===== src/rtl/prio_enc_pkg.sv =====
// Shared types and helpers for the registered 4-to-2 priority encoder.
// Holds the FSM state type, the bus widths and the one-hot helper used for clearing.
package prio_enc_pkg;

   localparam int REQ_W  = 4;
   localparam int CODE_W = 2;

   typedef enum logic {
      IDLE  = 1'b0,
      GRANT = 1'b1
   } state_t;

   // Expands a granted index back into the pending bit it refers to.
   function automatic logic [REQ_W-1:0] onehot(input logic [CODE_W-1:0] c);
      return REQ_W'(1) << c;
   endfunction

endpackage


===== src/rtl/prio_enc_4_2_comb.sv =====
// Pure combinational 4-to-2 priority encoder over the pending register.
// LSB_PRIO=1 selects the lowest set index, LSB_PRIO=0 the highest.
module prio_enc_4_2_comb
   import prio_enc_pkg::*;
#(
   parameter bit LSB_PRIO = 1'b1
) (
   input  logic [REQ_W-1:0]  pending,
   output logic [CODE_W-1:0] idx,
   output logic              any
);

   always_comb begin
      // NOTE: every output gets a default first so no path leaves it unassigned (no latch).
      idx = '0;
      any = |pending;
      // The loop direction makes the winning index the last one written.
      if (LSB_PRIO) begin
         for (int i = REQ_W - 1; i >= 0; i--) begin
            if (pending[i]) idx = CODE_W'(i);
         end
      end else begin
         for (int i = 0; i < REQ_W; i++) begin
            if (pending[i]) idx = CODE_W'(i);
         end
      end
   end

endmodule


===== src/rtl/prio_encoder_4_2.sv =====
// Registered 4-to-2 priority encoder with sticky request capture and a valid/ack handshake.
// The granted code is held until acknowledged; each grant is followed by a one-cycle bubble.
module prio_encoder_4_2
   import prio_enc_pkg::*;
#(
   parameter bit LSB_PRIO = 1'b1
) (
   input  logic              clk,
   input  logic              rst,
   input  logic [REQ_W-1:0]  req,
   input  logic              ack,
   output logic [CODE_W-1:0] code,
   output logic              valid,
   output logic [REQ_W-1:0]  pending
);

   state_t              state_q, state_d;
   logic [REQ_W-1:0]    pending_q, pending_d;
   logic [CODE_W-1:0]   code_q, code_d;
   logic                valid_q, valid_d;
   logic [REQ_W-1:0]    clr_mask;
   logic [CODE_W-1:0]   enc_idx;
   logic                enc_any;

   // Encoding looks only at the registered pending bits, never at raw req.
   prio_enc_4_2_comb #(
      .LSB_PRIO (LSB_PRIO)
   ) u_enc (
      .pending (pending_q),
      .idx     (enc_idx),
      .any     (enc_any)
   );

   always_comb begin
      state_d  = state_q;
      code_d   = code_q;
      valid_d  = valid_q;
      clr_mask = '0;

      unique case (state_q)
         IDLE: begin
            valid_d = 1'b0;
            if (enc_any) begin
               code_d  = enc_idx;
               valid_d = 1'b1;
               state_d = GRANT;
            end
         end
         GRANT: begin
            // Code stays frozen here even if a higher-priority request shows up.
            if (valid_q && ack) begin
               clr_mask = onehot(code_q);
               valid_d  = 1'b0;
               state_d  = IDLE;
            end
         end
         default: begin
            valid_d = 1'b0;
            state_d = IDLE;
         end
      endcase

      // Set wins over clear: a new req for the served bit keeps it pending.
      pending_d = (pending_q & ~clr_mask) | req;
   end

   always_ff @(posedge clk or posedge rst) begin
      if (rst) begin
         state_q   <= IDLE;
         pending_q <= '0;
         code_q    <= '0;
         valid_q   <= 1'b0;
      end else begin
         // NOTE: non-blocking assignments so every register samples pre-edge values.
         state_q   <= state_d;
         pending_q <= pending_d;
         code_q    <= code_d;
         valid_q   <= valid_d;
      end
   end

   assign code    = code_q;
   assign valid   = valid_q;
   assign pending = pending_q;

endmodule

===== config.mk =====
export PLATFORM = ihp-sg13g2
export DESIGN_NAME = prio_encoder_4_2
export DESIGN_NICKNAME = d
export VERILOG_FILES = /design/src/rtl/prio_enc_pkg.sv /design/src/rtl/prio_enc_4_2_comb.sv /design/src/rtl/prio_encoder_4_2.sv
export SDC_FILE = /design/constraint.sdc
export NUM_CORES = 1
export LEC_CHECK = 0
export BUFFER_PORTS_ARGS = -buffer_cell sg13g2_buf_2
export CAP_MARGIN = 20
export CORE_AREA = 25 25 88 91
export DETAILED_ROUTE_END_ITERATION = 12
export DIE_AREA = 0 0 113 116
export GPL_TIMING_DRIVEN = 1
export SYNTH_ARGS = -nofsm -noshare
export SYNTH_HDL_FRONTEND = slang
export SYNTH_SLANG_ARGS = --single-unit

===== constraint.sdc =====
create_clock -name clk -period 0.8 [get_ports clk]
set_input_delay 0.08 -clock clk [delete_from_list [all_inputs] [get_ports clk]]
set_output_delay 0.08 -clock clk [all_outputs]
set_load 0.01 [all_outputs]

==> flow_metrics.tcl, run 1 <==
set metrics [dict create \
    viasPerCell 5.96 \
    setup_ws_ns 0.0571 \
    layout-drive-gt1-share_pct 32.1 \
    pin_count 14 \
    ant_nets 0 \
    grt_pass1_vias 299 \
    syn2layout_area_growth_pct 23.7 \
    post-cts-setup-buffer-count 0 \
    worstHoldStart "req[3]" \
    numCtsBuffers 3 \
    cp.arrival_ns 0.79 \
    cts_hold_buf 0 \
    final_cell_area_um2 797 \
    grt_use_total_pct 1.68 \
    dieArea_mm2 0.0131 \
    cts-root-buf "buf_2" \
    synth_most_common_cell "dfrbpq_1" \
    clkTransAtPathRegs_ns 0.05 \
    tightest_slew_ns 0.211 \
    peakVddDrop_uv 5270 \
    fanout_violations 0 \
    wl_per_cell_um 28.1 \
    required_ns 0.84 \
    setup_tns_ns 0 \
    htreeDepth 1 \
    use_metal2_pct 4.22 \
    cts_tree "done" \
    rsz0062_at_grt "false" \
    ys_types 15 \
    routed_wl_mm 1.49 \
    grt_pass1_wl_mm 2.16 \
    timing.fmax_mhz 1350 \
    drtIter0Drc 43 \
    wl_metal4_um 71 \
    hp-class "in2reg" \
    placed_cell_area_um2 769 \
    wl_metal2_um 760 \
    synth_top_area_share_pct 60.9 \
    synth_area_leaders "dfrbpq_1 (61%), o21ai_1 (7.0%), inv_1 (5.1%), nand2b_1 (4.2%), nor4_2 (3.4%)" \
    vias 316 \
    outcome "finished clean" \
    dp_hpwl_mm 1.24 \
    synthesis.area_um2 644 \
    crit_path_start_kind "flop" \
    synth_seq_area_share_pct 60.9 \
    clkSinkCount 8 \
    post_cts_resized 0 \
    syn_area_per_cell_um2 17.9 \
    top_usage_layer "Metal2" \
    die_w_um 113 \
    drt_first_pass_iters 4 \
    fillerInstances 305 \
    synth_fp_nets 43 \
    portBuffers 13 \
    grt_use_metal4_pct 0 \
    finalNetCount 62 \
    hold_viol_final 0 \
    gr-usage-metal3_pct 2.66 \
    initial_utilization_pct 16.1 \
    setup_viol 0 \
    critPathLaunch "state_q" \
    slew_violations 0 \
    antenna_found_initial 0 \
    cp_max_fo 6 \
    max_cap_violations 0 \
    dp_cells 50 \
    fin_cells 53 \
    slew-limit-headroom_pct 91.6 \
    hold_ws_ns 0.0773 \
    core_mm2 0.00401 \
    antenna_cells 0 \
    ys_ff_latch 8 \
    insertion_delay_ns 0.15 \
    fin_crit_sh_pct 92.9 \
    yosys_warnings 1 \
    num_rows 17 \
    power_density_mw_per_mm2 1230 \
    synth_top_area_cell "dfrbpq_1" \
    clock_path_buffers 2 \
    leakage_nw 200 \
    cp-end-kind "flop" \
    synth_common_cells "dfrbpq_1 (8), inv_1 (6), o21ai_1 (5)" \
    grt_overflow 0 \
    r2r-start "state_q" \
    tap_cells 0 \
    drcViolationCount 0 \
    synth_flop_cell "dfrbpq_1" \
    die_h_um 116 \
    min_period_ns 0.743 \
    syn-instance-count 36 \
    place.gp.congestion 0.479 \
    fin_skew_ns 0.000708 \
    pre_cts_ws_ns 0.0711 \
    wl_metal3_um 659 \
    critPathKind "reg2reg" \
    grt_max_degree 9 \
]
[final cells by class]
cell class / instances / area (um^2) / area share (%)
clock buffers: 3 / 27.2 / 3.42
inverters: 6 / 32.7 / 4.10
multi-input cells: 22 / 220 / 27.6
flip-flops and latches: 8 / 392 / 49.2
repair buffers: 14 / 125 / 15.7
[routing by layer]
layer   up-vias  share of wire [%]
Metal3       11                 44
Metal5        -                  0
Metal2      137                 51
Metal4        0                4.8
Metal1      168                  -
[cell usage in the layout (no fill, tap or decap)]
cell,instances
or2_1,1
inv_1,6
nor3_1,1
a22oi_1,2
a21oi_1,2
nand3_1,1
dfrbpq_1,8
a21o_1,1
nor4_1,1
buf_1,1
buf_2,16
nor2_1,2
nor4_2,1
nand2b_1,3
o21ai_1,5
and2_1,1
nand4_1,1
[cells by family after synthesis]
kind of cell,count (synthesis),synth area share [%]
flip-flops,8,60.9
AO/OA/AOI/OAI,10,15.2
buffers and inverters,6,5.07
AND/OR/NAND/NOR,12,18.9
[sequential cells by signal, indices dropped and copies added (netlist names)]
register	count
valid	1
code	2
pending	4
state_q	1
[critical path, cell delays in order, from the launching register on]
cell and delay [ns]:
dfrbpq_1 0.24, nand4_1 0.18, o21ai_1 0.14, nand2b_1 0.07
[report_power, final]
group | total [mW] | internal, mW | switching, mW
Combinational | 0.167 | 0.0747 | 0.0919
Sequential | 0.648 | 0.603 | 0.0443
Clock | 0.163 | 0.0742 | 0.0884
[path summary, 6_finish.rpt]
kind / end / slack [ns] / cells after the start
worst max-delay path: pending[2] / 0.06 / 3
worst min-delay path: pending[3] / 0.08 / 2
worst max register to register: pending[2] / 0.06 / 3
worst min register to register: pending[0] / 0.35 / 2
max in group asynchronous: code[1] / 0.48 / 2
min in group asynchronous: pending[2] / 0.30 / 2
[through the flow]
step,power [mW],utilization (%)
after global routing,1.02,19.9
final,0.977,19.9
after detailed placement,0.829,19.2
after floorplan,0.720,-
after CTS,0.986,19.9
after global placement,0.823,19.2
(Power assumes the default switching activity.)
==> inputs of run 2 (changes only) <==
Settings changed: BUFFER_PORTS_ARGS -buffer_cell sg13g2_buf_2 to -buffer_cell sg13g2_buf_4, REMOVE_ABC_BUFFERS from default to 1.
==> flow_metrics.tcl, run 2 (same netlist as run 1, synthesis figures left out) <==
set metrics [dict create \
    fanout_violations 0 \
    leakage_nw 198 \
    rsz0062_at_grt "false" \
    hp-class "in2reg" \
    min_period_ns 0.703 \
    grt_max_degree 9 \
    cp-end-kind "flop" \
    post_cts_resized 0 \
    grt_pass1_wl_mm 2.21 \
    cp_max_fo 5 \
    hold_ws_ns 0.0860 \
    tap_cells 0 \
    crit_path_start_kind "flop" \
    cts-root-buf "buf_2" \
    wl_metal2_um 768 \
    portBuffers 13 \
    dieArea_mm2 0.0131 \
    fin_skew_ns 0.00221 \
    pin_count 14 \
    final_cell_mix "buf_4 (13), dfrbpq_1 (7), inv_1 (6)" \
    num_rows 17 \
    finalNetCount 62 \
    drcViolationCount 0 \
    cts_hold_buf 0 \
    routed_wl_mm 1.45 \
    tightest_slew_ns 0.211 \
    fin_util_pct 21.7 \
    drtIter0Drc 33 \
    initial_utilization_pct 16.1 \
    wl_per_cell_um 27.4 \
    viasPerCell 5.68 \
    antenna_found_initial 0 \
    antenna_cells 0 \
    clock_path_buffers 2 \
    layout-drive-gt1-share_pct 34.0 \
    peakVddDrop_uv 3020 \
    post-cts-setup-buffer-count 0 \
    htreeDepth 1 \
    final_common_cell "buf_4" \
    ant_nets 0 \
    power_density_mw_per_mm2 1160 \
    timing.fmax_mhz 1420 \
    clkSinkCount 8 \
    fin_crit_sh_pct 87.9 \
    grt_pass1_vias 309 \
    cts_tree "done" \
    max_cap_violations 0 \
    place.gp.congestion 0.479 \
    outcome "finished clean" \
    setup_tns_ns 0 \
    wl_metal4_um 4 \
    slew-limit-headroom_pct 91.6 \
    critPathKind "reg2reg" \
    drt_first_pass_iters 4 \
    largest_reg_flops 4 \
    insertion_delay_ns 0.15 \
    grt_use_total_pct 1.68 \
    die_w_um 113 \
    grt_overflow 0 \
    dp_hpwl_mm 1.22 \
    cp.arrival_ns 0.74 \
    hold_viol_final 0 \
    power_mw 1.01 \
    die_h_um 116 \
    vias 301 \
    core_mm2 0.00401 \
    required_ns 0.83 \
    slew_violations 0 \
    wl_metal3_um 680 \
    clkTransAtPathRegs_ns 0.05 \
    numCtsBuffers 3 \
    setup_viol 0 \
    syn2layout_area_growth_pct 34.9 \
]
==> run 2: changes by cell type in the layout (fill, tap and decap cells not counted) <==
cell	change
dfrbpq_1	-1
buf_2	-13
buf_4	+13
dfrbpq_2	+1
==> run 2: path summary, 6_finish.rpt <==
| kind | start | to | slack [ns] | cells past startpoint |
|---|---|---|---|---|
| setup / recovery | valid | pending[2] | 0.1 | 3 |
| min in group asynchronous | rst | state_q | 0.30 | 2 |
| hold reg to reg | state_q | valid | 0.31 | 1 |
| max in group asynchronous | rst | pending[1] | 0.47 | 2 |
| hold / removal | req[3] | pending[3] | 0.09 | 2 |
| setup reg to reg | valid | pending[2] | 0.1 | 3 |
==> run 2: final cells by class <==
cell class / instances / area, um^2
Fill cell: 297 / 3140
Inverter: 6 / 32.7
Clock buffer: 3 / 27.2
Multi-Input combinational cell: 22 / 220
Sequential cell: 8 / 394
Timing Repair Buffer: 14 / 196
==> run 2: worst max-delay path: stages (launching register included) <==
cell and delay, ns:
dfrbpq_1 0.23, nand4_1 0.14, o21ai_1 0.14, nand2b_1 0.07
==> run 2: layer usage <==
layer / share of wire (%) / GRT usage [%] / up-vias
Metal1: - / - / 166
Metal2: 53 / 3.94 / 133
Metal3: 47 / 2.88 / 2
Metal4: 0.28 / 0 / 0
Metal5: 0 / 0 / -
==> run 2: stage by stage <==
step	std cells	worst slack, ns	instance area, um^2
2_1_floorplan	36	0.151	644
5_1_grt	53	0.00811	869
3_5_place_dp	50	0.0841	840
6_report	53	0.0968	869
4_1_cts	53	0.0617	867
3_3_place_gp	50	0.114	840
==> run 2: report_power, final <==
| group | total [mW] | internal (mW) | switching, mW |
|---|---|---|---|
| Sequential | 0.647 | 0.605 | 0.0421 |
| Combinational | 0.206 | 0.110 | 0.0966 |
| Clock | 0.153 | 0.0740 | 0.0790 |
==> inputs of run 3 (changes only) <==
Settings changed: HOLD_SLACK_MARGIN from default to 0.03.
Clock period 0.8 ns to 0.9 ns, I/O delays scaled along.
==> flow_metrics.tcl, run 3 (same netlist as run 1, synthesis figures left out) <==
set metrics [dict create \
    num_rows 17 \
    syn2layout_area_growth_pct 33.5 \
    clkTransAtPathRegs_ns 0.05 \
    pre_cts_ws_ns 0.159 \
    placed_cell_area_um2 833 \
    dp_hpwl_mm 1.35 \
    peakVddDrop_uv 2130 \
    cts_tree "done" \
    grt_pass1_wl_mm 2.42 \
    fin_crit_sh_pct 84.3 \
    fillerInstances 293 \
    tightest_slew_ns 0.222 \
    cts-root-buf "buf_2" \
    critPathKind "reg2reg" \
    wl_metal3_um 725 \
    hold_viol_final 0 \
    antenna_cells 0 \
    outcome "finished clean" \
    setup_tns_ns 0 \
    power_density_mw_per_mm2 1040 \
    place.gp.congestion 0.481 \
    finalNetCount 61 \
    wl_metal2_um 857 \
    timing.fmax_mhz 1320 \
    layout-drive-gt1-share_pct 32.7 \
    hold_ws_ns 0.0899 \
    grt_pass1_vias 325 \
    final_cell_area_um2 860 \
    crit_path_start_kind "flop" \
    die_h_um 116 \
    pin_count 14 \
    portBuffers 13 \
    clock_path_buffers 2 \
    cp-end-kind "flop" \
    fin_cells 52 \
    viasPerCell 6.08 \
    post-cts-setup-buffer-count 0 \
    routed_wl_mm 1.60 \
    tap_cells 0 \
    hp-class "in2reg" \
    leakage_nw 200 \
    fanout_violations 0 \
    initial_utilization_pct 16.1 \
    antenna_found_initial 0 \
    rsz0062_at_grt "false" \
    grt_overflow 0 \
    fin_skew_ns 0.00269 \
    cp_max_fo 6 \
    cts_hold_buf 0 \
    final_common_cell "buf_4" \
    min_period_ns 0.759 \
    ant_nets 0 \
    required_ns 0.93 \
    vias 316 \
    dp_cells 49 \
    slew-limit-headroom_pct 91.1 \
    power_mw 0.895 \
    final_cell_mix "buf_4 (13), dfrbpq_1 (8), inv_1 (6)" \
    core_mm2 0.00401 \
    wl_per_cell_um 30.7 \
    dieArea_mm2 0.0131 \
    cp.arrival_ns 0.79 \
    max_cap_violations 0 \
    die_w_um 113 \
    wl_metal4_um 12 \
    setup_viol 0 \
    largest_reg_flops 4 \
    fin_util_pct 21.4 \
    clkSinkCount 8 \
    drtIter0Drc 35 \
    htreeDepth 1 \
    drt_first_pass_iters 2 \
    insertion_delay_ns 0.15 \
    post_cts_resized 0 \
    numCtsBuffers 3 \
    slew_violations 0 \
    grt_max_degree 9 \
    grt_use_total_pct 1.87 \
    setup_ws_ns 0.141 \
    drcViolationCount 0 \
]
-- run 3: cell types whose count changed in the layout (fill, tap and decap cells not counted), sizes merged --
cell / change
buf: -1
-- run 3: layer usage --
layer	global-route usage (%)	share of wire, %	vias to the layer above
Metal1	-	-	165
Metal2	4.68	54	145
Metal3	2.97	45	6
Metal4	0	0.75	0
Metal5	0	0	-
-- run 3: path summary, 6_finish.rpt --
kind,start,endpoint,slack (ns),depth (start not counted)
max in group asynchronous,rst,valid,0.56,2
min reg2reg,pending[0],pending[0],0.33,2
min,req[2],pending[2],0.09,2
min in group asynchronous,rst,code[0],0.32,2
max,state_q,pending[3],0.14,3
max reg2reg,state_q,pending[3],0.14,3
-- run 3: final cells by class --
cell class                      count  area [um^2]  area share (%)
Clock buffer                        3         27.2            3.16
Sequential cell                     8          392            45.6
Timing Repair Buffer               13          189            21.9
Multi-Input combinational cell     22          220            25.5
Inverter                            6         32.7            3.80
-- run 3: critical path, cell delays in order (launching register included) --
cell and delay, ns:
dfrbpq_1 0.25, nand4_1 0.17, o21ai_1 0.14, nand2b_1 0.09
-- run 3: report_power, final --
group,switching [mW],total (mW),internal (mW)
Clock,0.0756,0.142,0.0659
Combinational,0.0725,0.163,0.0909
Sequential,0.0528,0.590,0.537
Total,0.201,0.895,0.694
